===== config.mk =====
export PLATFORM = ihp-sg13g2
export DESIGN_NAME = lsu
export DESIGN_NICKNAME = d
export VERILOG_FILES = /design/src/rtl/lsu_pkg.sv /design/src/rtl/lsu_align.sv /design/src/rtl/lsu.sv
export SDC_FILE = /design/constraint.sdc
export NUM_CORES = 1
export LEC_CHECK = 0
export ABC_AREA = 0
export BUFFER_PORTS_ARGS = -buffer_cell sg13g2_buf_4
export CAP_MARGIN = 20
export CORE_MARGIN = 20
export CORE_UTILIZATION = 49
export CTS_CLUSTER_SIZE = 6
export DETAILED_ROUTE_END_ITERATION = 16
export GPL_TIMING_DRIVEN = 0
export PLACE_DENSITY = 0.8
export SYNTH_ARGS = -nofsm -noshare
export SYNTH_HDL_FRONTEND = slang
export SYNTH_SLANG_ARGS = --single-unit

===== constraint.sdc =====
create_clock -name clk -period 1.7 [get_ports clk]
set_input_delay 0.255 -clock clk [delete_from_list [all_inputs] [get_ports clk]]
set_output_delay 0.255 -clock clk [all_outputs]
set_load 0.05 [all_outputs]

===== src/rtl/lsu_pkg.sv =====
// rtl/lsu_pkg.sv - lsu access sizes, FSM state encodings and alignment helper
package lsu_pkg;

  localparam logic [1:0] SIZE_B = 2'b00;
  localparam logic [1:0] SIZE_H = 2'b01;
  localparam logic [1:0] SIZE_W = 2'b10;

  localparam logic [1:0] ST_IDLE = 2'd0;
  localparam logic [1:0] ST_REQ  = 2'd1;
  localparam logic [1:0] ST_WAIT = 2'd2;
  localparam logic [1:0] ST_DONE = 2'd3;

  localparam int LSU_TIMEOUT = 255;

  function automatic logic misaligned(input logic [1:0] size, input logic [1:0] addr_lo);
    return ((size == SIZE_H) && addr_lo[0]) || ((size == SIZE_W) && (addr_lo != 2'b00));
  endfunction

endpackage


===== src/rtl/lsu_align.sv =====
// rtl/lsu_align.sv - store lane replication/byte enables and load extract/extend
module lsu_align
  import lsu_pkg::*;
(
  input  logic [1:0]  size,
  input  logic [1:0]  addr_lo,
  input  logic        is_unsigned,
  input  logic [31:0] st_data,
  input  logic [31:0] ld_word,
  output logic [3:0]  be,
  output logic [31:0] st_lanes,
  output logic [31:0] ld_data
);

  logic [31:0] shifted;

  always_comb begin
    be       = 4'b1111;
    st_lanes = st_data;
    case (size)
      SIZE_B: begin
        be       = 4'b0001 << addr_lo;
        st_lanes = {4{st_data[7:0]}};
      end
      SIZE_H: begin
        be       = 4'b0011 << addr_lo;
        st_lanes = {2{st_data[15:0]}};
      end
      default: ;
    endcase
  end

  // Bring the addressed byte/halfword down to bit 0 before extending.
  always_comb begin
    shifted = ld_word >> {addr_lo, 3'b000};
    case (size)
      SIZE_B:  ld_data = {{24{~is_unsigned & shifted[7]}}, shifted[7:0]};
      SIZE_H:  ld_data = {{16{~is_unsigned & shifted[15]}}, shifted[15:0]};
      default: ld_data = shifted;
    endcase
  end

endmodule


===== src/rtl/lsu.sv =====
// rtl/lsu.sv - load/store unit: dbus req/gnt/rvalid FSM, timeout, core stall
module lsu
  import lsu_pkg::*;
#(
  parameter int XLEN          = 32,
  parameter int TIMEOUT_CYCLS = LSU_TIMEOUT
) (
  input  logic            clk,
  input  logic            reset,
  input  logic            lsu_valid_i,
  input  logic            lsu_ld_i,
  input  logic            lsu_st_i,
  input  logic [1:0]      lsu_size_i,
  input  logic            lsu_unsigned_i,
  input  logic [XLEN-1:0] lsu_addr_i,
  input  logic [XLEN-1:0] lsu_wdata_i,
  output logic            lsu_stall_o,
  output logic            lsu_done_o,
  output logic [XLEN-1:0] lsu_rd_wdata_o,
  output logic            lsu_ld_misalign_o,
  output logic            lsu_st_misalign_o,
  output logic            lsu_bus_err_o,
  output logic            dbus_req_o,
  output logic            dbus_we_o,
  output logic [XLEN-1:0] dbus_addr_o,
  output logic [3:0]      dbus_be_o,
  output logic [XLEN-1:0] dbus_wdata_o,
  input  logic            dbus_gnt_i,
  input  logic            dbus_rvalid_i,
  input  logic [XLEN-1:0] dbus_rdata_i,
  input  logic            dbus_err_i
);

  localparam int CW = $clog2(TIMEOUT_CYCLS + 1);
  localparam logic [CW-1:0] TO_LAST = CW'(TIMEOUT_CYCLS - 1);

  logic [1:0]      state_q, state_d;
  logic [CW-1:0]   cnt_q;
  logic [XLEN-1:0] result_q;
  logic            err_q;

  logic mem_op, mis, go, busy, resp, timeout;
  logic [3:0]      be;
  logic [XLEN-1:0] st_lanes, ld_data;

  assign mem_op  = lsu_valid_i & (lsu_ld_i ^ lsu_st_i) & (lsu_size_i != 2'b11);
  assign mis     = mem_op & misaligned(lsu_size_i, lsu_addr_i[1:0]);
  assign go      = mem_op & ~mis;
  assign busy    = (state_q == ST_REQ) || (state_q == ST_WAIT);
  assign timeout = busy && (cnt_q == TO_LAST);

  // The request goes out combinationally in IDLE so a same-cycle grant saves a cycle.
  assign dbus_req_o = ~reset & (((state_q == ST_IDLE) & go) | (state_q == ST_REQ));
  assign resp       = (dbus_req_o & dbus_gnt_i & dbus_rvalid_i) |
                      ((state_q == ST_WAIT) & dbus_rvalid_i);

  always_comb begin
    state_d = state_q;
    case (state_q)
      ST_IDLE: if (go) state_d = resp ? ST_DONE : (dbus_gnt_i ? ST_WAIT : ST_REQ);
      ST_REQ:  if (resp || timeout) state_d = ST_DONE;
               else if (dbus_gnt_i) state_d = ST_WAIT;
      ST_WAIT: if (resp || timeout) state_d = ST_DONE;
      default: state_d = ST_IDLE;
    endcase
  end

  always_ff @(posedge clk) begin
    if (reset) begin
      state_q  <= ST_IDLE;
      cnt_q    <= '0;
      result_q <= '0;
      err_q    <= 1'b0;
    end else begin
      state_q <= state_d;
      cnt_q   <= busy ? cnt_q + CW'(1) : '0;
      if (resp) begin
        result_q <= dbus_rdata_i;
        err_q    <= dbus_err_i;
      end else if (timeout) begin
        result_q <= '0;
        err_q    <= 1'b1;
      end
    end
  end

  // Inputs stay held through DONE (pc stalled until then), so formatting can use them live.
  lsu_align u_align (
    .size        (lsu_size_i),
    .addr_lo     (lsu_addr_i[1:0]),
    .is_unsigned (lsu_unsigned_i),
    .st_data     (lsu_wdata_i),
    .ld_word     (result_q),
    .be          (be),
    .st_lanes    (st_lanes),
    .ld_data     (ld_data)
  );

  assign lsu_done_o        = (state_q == ST_DONE);
  assign lsu_bus_err_o     = lsu_done_o & err_q;
  assign lsu_rd_wdata_o    = (lsu_done_o & ~err_q & lsu_ld_i) ? ld_data : '0;
  assign lsu_stall_o       = go & (state_q != ST_DONE);
  assign lsu_ld_misalign_o = mis & lsu_ld_i;
  assign lsu_st_misalign_o = mis & lsu_st_i;

  assign dbus_we_o    = dbus_req_o & lsu_st_i;
  assign dbus_addr_o  = dbus_req_o ? {lsu_addr_i[XLEN-1:2], 2'b00} : '0;
  assign dbus_be_o    = dbus_req_o ? be : 4'b0000;
  assign dbus_wdata_o = dbus_req_o ? st_lanes : '0;

endmodule


==> results of run 1 <==
-- stage by stage --
step	util, %	hold slack (ps)	setup TNS [ps]	cells	cell area [um2]
3_5_place_dp	78.0	311	-19580	844	10300
2_1_floorplan	-	276	0	597	7030
3_3_place_gp	75.8	290	0	803	10000
5_1_grt	85.8	152	-241	869	11400
4_1_cts	83.1	167	-10.6	863	11000
6_report	85.8	174	0	869	11400
-- how the worst max path moves through the flow --
stage / end
floorplan: lsu_rd_wdata_o[21]
global placement: lsu_rd_wdata_o[23]
detailed placement: lsu_rd_wdata_o[23]
CTS: lsu_rd_wdata_o[0]
global route: lsu_rd_wdata_o[27]
finish: lsu_rd_wdata_o[4]
-- sequential cells by signal, summed over array words and instances, names as in the netlist --
name      count
state_q       2
cnt_q         8
result_q     32
err_q         1
-- synth_stat cells (2+ instances only) --
cell	number	area [um2]
xnor2_1	4	58.1
buf_2	10	90.7
nor2b_1	15	136
nor3_2	2	32.7
mux2_1	3	54.4
nand4_1	34	370
a21oi_1	63	572
nand3b_1	2	25.4
nor2_1	31	225
nand2_1	80	581
xor2_1	4	58.1
or4_1	3	43.5
nor3_1	2	18.1
a22oi_1	9	97.6
buf_1	30	218
and2_1	55	499
a221oi_1	3	43.5
buf_8	8	189
buf_4	9	131
o21ai_1	72	653
inv_1	40	218
nand3_1	6	54.4
nand2b_1	13	118
dfrbpq_1	43	2110
or2_1	7	63.5
-- cell type report --
| class | instances | area [um2] |
|---|---|---|
| timing repair buffer | 259 | 3960 |
| multi-input combinational | 410 | 3910 |
| sequential | 43 | 2110 |
| fill | 496 | 1870 |
| buffer | 56 | 642 |
| tie | 45 | 327 |
| inverter | 42 | 245 |
| clock buffer | 9 | 131 |
| clock inverter | 5 | 27.2 |
-- kinds of logic after synthesis --
kind of cell / count (synthesis) / share of synthesized area, %
flip-flops: 43 / 31.3
AND/OR/NAND/NOR: 252 / 32.7
buffers and inverters: 99 / 12.9
AO/OA/AOI/OAI: 147 / 20.3
other: 2 / 0.216
XOR/XNOR: 8 / 1.73
multiplexers: 3 / 0.810
-- what timing repair did --
item / in CTS / in global routing
endpoints found under the hold margin: 0 / 0
setup buffers: 5 / 7
pin swaps: 4 / 15
endpoints found under the setup margin: 94 / 79
gates resized for setup: 82 / 48
cloned: 0 / 0
-- placed cells by master (no fill, tap or decap), types with 13 or more instances in the layout --
cell	count
a21oi_1	40
a21oi_2	23
and2_1	54
buf_1	56
buf_2	17
buf_4	195
buf_8	55
dfrbpq_1	43
inv_1	44
nand2_1	80
nand2b_1	13
nand4_1	34
nor2_1	24
o21ai_1	72
tiehi	43
-- where the power goes --
part	switching [W]	internal [W]	total, W
Combinational	0.00102	0.000791	0.00181
Sequential	0.0000484	0.00152	0.00157
Clock	0.000261	0.000204	0.000465
Total	0.00133	0.00252	0.00385
-- critical path: stages --
cell,delay (ps)
buf_4,70
buf_4,90
buf_8,80
buf_2,90
buf_4,130
buf_1,120
buf_4,140
nand2_1,80
o21ai_1,70
nand2_1,90
a21oi_2,110
buf_8,110
-- metal layers --
metal,vias up,global-route usage [%]
Metal1,2463,-
Metal5,-,0
Metal3,307,19.6
Metal4,16,0.244
Metal2,2323,33.0
==> impl_metrics.json, run 1 <==
{
  "outcome": "complete, no violations",
  "route.metal4.wl_um": 1600,
  "grt_pass1_wl_um": 35200,
  "dr.pass1.iters": 4,
  "ant_nets": 0,
  "fanout_violations": 0,
  "min_period_over_period_pct": 99.0,
  "finalCriticalPeriod_ps": 1680,
  "io_buffers": 206,
  "grt_overflow": 0,
  "antenna_found_initial": 0,
  "path_class": "in2out",
  "syn-instance-count": 554,
  "relSlewSlack_pct": 86.3,
  "ir_drop_uv": 4440,
  "fin_skew_ps": 10.5,
  "cts_hold_buf": 0,
  "wl_per_cell_um": 28.8,
  "rsz0062_at_grt": "true",
  "wirelength_um": 25000,
  "nWellTaps": 0,
  "die_w_um": 157,
  "startpoint_type": "input pin",
  "maxSlewViolCount": 0,
  "cts.sinks": 43,
  "r2r_cells": 9,
  "worst_slack_ps": 17.5,
  "worstSetupEndpointType": "output port",
  "power_density_nw_per_um2": 339,
  "ys_seq_area_share_pct": 31.3,
  "cts_made_buffers": 9,
  "clk_latency_ps": 230,
  "rows": 30,
  "setup_viol": 0,
  "io_pins": 214,
  "tightest_slew_ps": 344,
  "drive_gt1_share_pct": 35.9,
  "cp-startpoint": "lsu_addr_i[1]",
  "dp_slack_ps": -368,
  "ys_dominant_reg_cell": "dfrbpq_1",
  "wl_metal3_um": 10900,
  "maxCapViolCount": 0,
  "p_leak_nw": 237,
  "topRoutingLayerUsed": "Metal5",
  "start_util_pct": 50.8,
  "finalHoldViolCount": 0,
  "hold_end": "err_q$_SDFFE_PP0P_",
  "vias_per_cell": 5.88,
  "drc": 0,
  "power_w": 0.00385,
  "yosys_warnings": 1,
  "synth-seq-cells": 43,
  "critPathMaxFanout": 8,
  "hold_depth": 2,
  "coreArea_um2": 13200,
  "dr_total_vias": 5109,
  "die-height_um": 157,
  "max_freq_mhz": 594,
  "initialDrtViolationCount": 412,
  "cts_tree": "done",
  "min_from": "reset",
  "area_delta_synth_final_pct": 68.9,
  "dp_hpwl_um": 20500,
  "track_usage_pct": 12.8,
  "gp_congestion": 0.529,
  "cts.clk_slew.worst_paths_ps": 50,
  "netlist_area_um2": 6720,
  "ys_types": 31,
  "rr_startpoint": "state_q[1]$_SDFFE_PP0P_",
  "fin_nets": 973,
  "required_ps": 1440,
  "diodes": 0,
  "reg2reg_setup_slack_ps": 190,
  "cts_root_buf": "buf_4",
  "arrival_ps": 1430,
  "grt_max_degree": 9,
  "metal2Wirelength_um": 12300,
  "h-tree-depth": 3,
  "avgSynthCellArea_um2": 12.1,
  "cts_buffer_depth": 2,
  "dieArea_um2": 24700,
  "hp-class": "in2reg",
  "regToRegEndpoint": "result_q[31]$_SDFFE_PP0P_",
  "grt_pass1_vias": 4792
}
Note: power is estimated with default switching activity, not from simulation.
==> run 2, diff against run 1 <==
CELL_PAD_IN_SITES_DETAIL_PLACEMENT = 1   (was unset)
CELL_PAD_IN_SITES_GLOBAL_PLACEMENT = 2   (was unset)
CORE_UTILIZATION = 27   (was 49)
PLACE_DENSITY = 0.81   (was 0.8)
==> impl_metrics.json, run 2 (synthesis gave the netlist of run 1 again) <==
{
  "outcome": "complete, no violations",
  "maxSlewViolCount": 0,
  "finalCriticalPeriod_ps": 1630,
  "antenna_found_initial": 0,
  "vias_per_cell": 5.42,
  "r2r_cells": 10,
  "max_freq_mhz": 613,
  "drive_gt1_share_pct": 37.1,
  "reg2reg_setup_slack_ps": 260,
  "fin_nets": 983,
  "drc": 0,
  "metal2Wirelength_um": 14200,
  "h-tree-depth": 3,
  "arrival_ps": 1380,
  "ff_latch_area_um2": 2110,
  "die-height_um": 198,
  "grt_pass1_vias": 5068,
  "ant_nets": 0,
  "wirelength_um": 26900,
  "p_leak_nw": 815,
  "multi_input_area_um2": 3940,
  "diodes": 0,
  "relSlewSlack_pct": 90.0,
  "path_class": "in2out",
  "min_period_over_period_pct": 96.0,
  "dr_total_vias": 4768,
  "io_pins": 214,
  "die_w_um": 198,
  "dr.pass1.iters": 4,
  "grt_pass1_wl_um": 39000,
  "area_delta_synth_final_pct": 77.6,
  "fin_area_um2": 11900,
  "nWellTaps": 0,
  "wl_per_cell_um": 30.6,
  "startpoint_type": "input pin",
  "worstSetupEndpointType": "output port",
  "cts_made_buffers": 9,
  "grt_overflow": 0,
  "postPlaceCellArea_um2": 10300,
  "cts_tree": "done",
  "hp-class": "in2reg",
  "dieArea_um2": 39100,
  "cts.clk_slew.worst_paths_ps": 30,
  "clk_latency_ps": 180,
  "layout_common_cells": "buf_4 (154), buf_8 (100), nand2_1 (80)",
  "top_register": "result_q",
  "route.metal4.wl_um": 405,
  "track_usage_pct": 8.94,
  "fin_skew_ps": 5.73,
  "required_ps": 1440,
  "fill_cells": 1746,
  "largest_registers": "result_q (32), cnt_q (8), state_q (2)",
  "tightest_slew_ps": 250,
  "power_density_nw_per_um2": 354,
  "maxCapViolCount": 0,
  "coreArea_um2": 24400,
  "grt_max_degree": 9,
  "ir_drop_uv": 3950,
  "cts.sinks": 43,
  "min_from": "reset",
  "cts_root_buf": "buf_8",
  "rr_startpoint": "state_q[0]$_SDFFE_PP0P_",
  "hold_depth": 2,
  "wl_metal3_um": 12300,
  "cts_buffer_depth": 2,
  "critPathMaxFanout": 8,
  "setup_viol": 0,
  "rows": 41,
  "gp_congestion": 0.608,
  "largest_reg_flops": 32,
  "initialDrtViolationCount": 190,
  "io_buffers": 206,
  "hold_end": "err_q$_SDFFE_PP0P_",
  "finalHoldViolCount": 0,
  "fanout_violations": 0,
  "dp_hpwl_um": 23000,
  "holdWs_ps": 243,
  "start_util_pct": 27.5,
  "regToRegEndpoint": "result_q[23]$_SDFFE_PP0P_",
  "layout_commonest_cell": "buf_4"
}
## run 2: cell count changes in the layout (fill, tap and decap cells not counted), moves of 4 or more
cell,delta
buf_8,+45
buf_4,-41
nor2_1,-11
nor2_2,+11
buf_1,+4
nor2b_1,+4
nor2b_2,-4
## run 2: final cells by class
type,count,share of cell area (%)
clock inverter,5,0.228
timing repair buffer,269,37.0
inverter,42,2.08
buffer,56,5.53
multi-input combinational,410,33.0
tie,45,2.74
clock buffer,9,1.78
sequential,43,17.7
## run 2: layer usage
layer	vias to the layer above	part of all wire [%]	global-route usage, %
Metal4	0	1.5	0
Metal5	-	0	0
Metal3	54	46	14.5
Metal1	2483	-	-
Metal2	2231	53	22.1
## run 2: how the worst max path moves through the flow
stage                                        from                 end  slack [ps]  cells after the start
after floorplan                     lsu_addr_i[1]  lsu_rd_wdata_o[21]         150                      8
after global placement              lsu_addr_i[1]  lsu_rd_wdata_o[23]         -30                     10
after detailed placement            lsu_addr_i[1]  lsu_rd_wdata_o[23]        -480                     14
after CTS                           lsu_addr_i[1]   lsu_rd_wdata_o[0]           2                     12
after global routing      state_q[0]$_SDFFE_PP0P_  lsu_rd_wdata_o[11]          -5                      9
final                               lsu_addr_i[1]  lsu_rd_wdata_o[23]          70                     12
## run 2: stage by stage
step                util [%]  setup TNS, ps  power (W)  instances  setup WS [ps]
floorplan                  -              0    0.00259        597            149
global placement        41.1          -99.8    0.00317        803          -30.5
detailed placement      42.3         -25730    0.00325        844           -483
CTS                     45.4              0    0.00401        868           1.59
global route            48.9          -22.4    0.00442        879          -5.02
finish                  48.9              0    0.00423        879           68.6
## run 2: power breakdown
part           switching, W  internal [W]  total (W)
logic               0.00104      0.000923    0.00197
registers         0.0000477       0.00153    0.00158
clock network      0.000283      0.000398   0.000681
total               0.00137       0.00285    0.00423
## run 2: what timing repair did
item                       in CTS  in global routing
resized for setup              77                108
setup endpoints to repair      97                111
pin swaps                       8                 19
setup buffers                  11                 11
hold buffers                    0                  0
## run 2: critical path, stage by stage
cell	delay (ps)
buf_8	50
buf_8	60
buf_16	60
mux2_1	170
mux2_1	130
nor2b_2	90
o21ai_1	100
buf_2	120
buf_8	80
buf_16	70
a21oi_2	70
buf_8	100
==> run 3, diff against run 2 <==
CORE_MARGIN = 35   (was 20)
CORE_UTILIZATION = 29   (was 27)
PLACE_DENSITY = 0.86   (was 0.81)
clock period = 2 ns   (was 1.7 ns; I/O delays follow)
==> impl_metrics.json, run 3 (synthesis gave the netlist of run 1 again) <==
{
  "outcome": "complete, no violations",
  "dieArea_um2": 49400,
  "fin_skew_ps": 3.63,
  "area_delta_synth_final_pct": 59.9,
  "setup_tns_ps": 0,
  "fanout_violations": 0,
  "layout_commonest_cell": "buf_4",
  "regToRegEndpoint": "result_q[0]$_SDFFE_PP0P_",
  "grt_overflow": 0,
  "power.share.combinational_pct": 43.0,
  "largest_reg_flops": 32,
  "layout_common_cells": "buf_4 (214), nand2_1 (80), o21ai_1 (72)",
  "dpl.cell_count": 844,
  "fin_nets": 969,
  "largest_registers": "result_q (32), cnt_q (8), state_q (2)",
  "wl_metal3_um": 14000,
  "io_pins": 214,
  "min_from": "reset",
  "clkPwrFrac_pct": 17.4,
  "final_cells": 865,
  "dr.pass1.iters": 4,
  "grt_pass1_vias": 5042,
  "holdWs_ps": 276,
  "die-height_um": 222,
  "track_usage_pct": 7.64,
  "finalCriticalPeriod_ps": 1910,
  "p_sw_w": 0.00115,
  "hold_end": "err_q$_SDFFE_PP0P_",
  "fill_cells": 1683,
  "p_leak_nw": 727,
  "antenna_found_initial": 0,
  "p_int_w": 0.00224,
  "cts_made_buffers": 9,
  "clk_latency_ps": 180,
  "r2r_cells": 9,
  "dp_slack_ps": -212,
  "worst_slack_ps": 86.8,
  "setup_viol": 0,
  "grt_pass1_wl_um": 40600,
  "critPathMaxFanout": 8,
  "cts_buffer_depth": 2,
  "gp_congestion": 0.623,
  "max_freq_mhz": 523,
  "wl_per_cell_um": 34.5,
  "wirelength_um": 29900,
  "drc": 0,
  "ir_drop_uv": 6470,
  "tightest_slew_ps": 341,
  "power_w": 0.00339,
  "diodes": 0,
  "maxSlewViolCount": 0,
  "cts.clk_slew.worst_paths_ps": 30,
  "start_util_pct": 30.0,
  "coreArea_um2": 22400,
  "dr_total_vias": 4729,
  "power_frac_seq_pct": 39.6,
  "top_register": "result_q",
  "grt_max_degree": 9,
  "switching_share_pct": 34.0,
  "rr_startpoint": "state_q[1]$_SDFFE_PP0P_",
  "metal2Wirelength_um": 15300,
  "die_w_um": 222,
  "nWellTaps": 0,
  "min_period_over_period_pct": 95.7,
  "startpoint_type": "input pin",
  "rows": 39,
  "cts_root_buf": "buf_8",
  "worstSetupEndpointType": "output port",
  "maxCapViolCount": 0,
  "finalHoldViolCount": 0,
  "h-tree-depth": 3,
  "dp_hpwl_um": 26100,
  "relSlewSlack_pct": 86.4,
  "required_ps": 1700,
  "route.metal4.wl_um": 528,
  "path_class": "in2out",
  "vias_per_cell": 5.47,
  "cts_tree": "done",
  "hold_depth": 2,
  "drive_gt1_share_pct": 30.9,
  "cts.sinks": 43,
  "ant_nets": 0,
  "initialDrtViolationCount": 219,
  "power_density_nw_per_um2": 315,
  "reg2reg_setup_slack_ps": 430,
  "io_buffers": 206,
  "hp-class": "in2reg",
  "arrival_ps": 1610
}
[run 3: area by class of cell]
type / instances / area [um2] / area share [%]
sequential: 43 / 2110 / 19.6
inverter: 42 / 236 / 2.19
tie: 45 / 327 / 3.04
buffer: 57 / 630 / 5.86
clock inverter: 5 / 27.2 / 0.253
multi-input combinational: 410 / 3760 / 35.0
clock buffer: 9 / 212 / 1.98
timing repair buffer: 254 / 3440 / 32.0
[run 3: through the flow]
step / cell area, um2 / util (%)
finish: 10700 / 47.9
CTS: 10600 / 47.3
global route: 10700 / 47.9
detailed placement: 10300 / 46.0
global placement: 10000 / 44.7
floorplan: 7030 / -
[run 3: how the worst max path moves through the flow]
stage                       startpoint                 end  slack (ps)  cells past startpoint
5_1_grt        state_q[0]$_SDFFE_PP0P_  lsu_rd_wdata_o[18]          -5                     10
4_1_cts                  lsu_addr_i[1]  lsu_rd_wdata_o[30]           4                     14
3_3_place_gp             lsu_addr_i[1]  lsu_rd_wdata_o[23]         190                      8
3_5_place_dp             lsu_addr_i[1]  lsu_rd_wdata_o[21]        -210                     14
6_report                 lsu_addr_i[1]  lsu_rd_wdata_o[21]          90                     14
2_1_floorplan            lsu_addr_i[1]  lsu_rd_wdata_o[21]         360                      8
[run 3: metal layers]
layer,global-route usage [%],share of wire [%]
Metal2,18.2,51
Metal3,12.9,47
Metal4,0,1.8
Metal5,0,0.033
[run 3: power groups by stage]
stage,Combinational (W),Sequential [W],Clock (W)
5_1_grt,0.00155,0.00135,0.000630
4_1_cts,0.00145,0.00134,0.000602
2_1_floorplan,0.000864,0.00134,0
3_3_place_gp,0.00136,0.00135,0
3_5_place_dp,0.00144,0.00135,0
6_report,0.00146,0.00134,0.000589
[run 3: critical path, cell delays in order]
cell,delay [ps]
buf_4,70
buf_4,90
buf_4,120
nor2b_1,40
buf_2,80
buf_4,100
a22oi_1,120
nor2b_1,60
o21ai_1,110
buf_2,110
buf_2,90
buf_4,120
a21oi_1,100
buf_8,110
[run 3: what timing repair did]
item,4_1_cts,5_1_grt
gates resized for setup,7,21
endpoints found under the setup margin,70,76
hold buffers,0,0
setup buffers,3,4
gates cloned,0,0
hold endpoints to repair,0,0
pin swaps,2,2
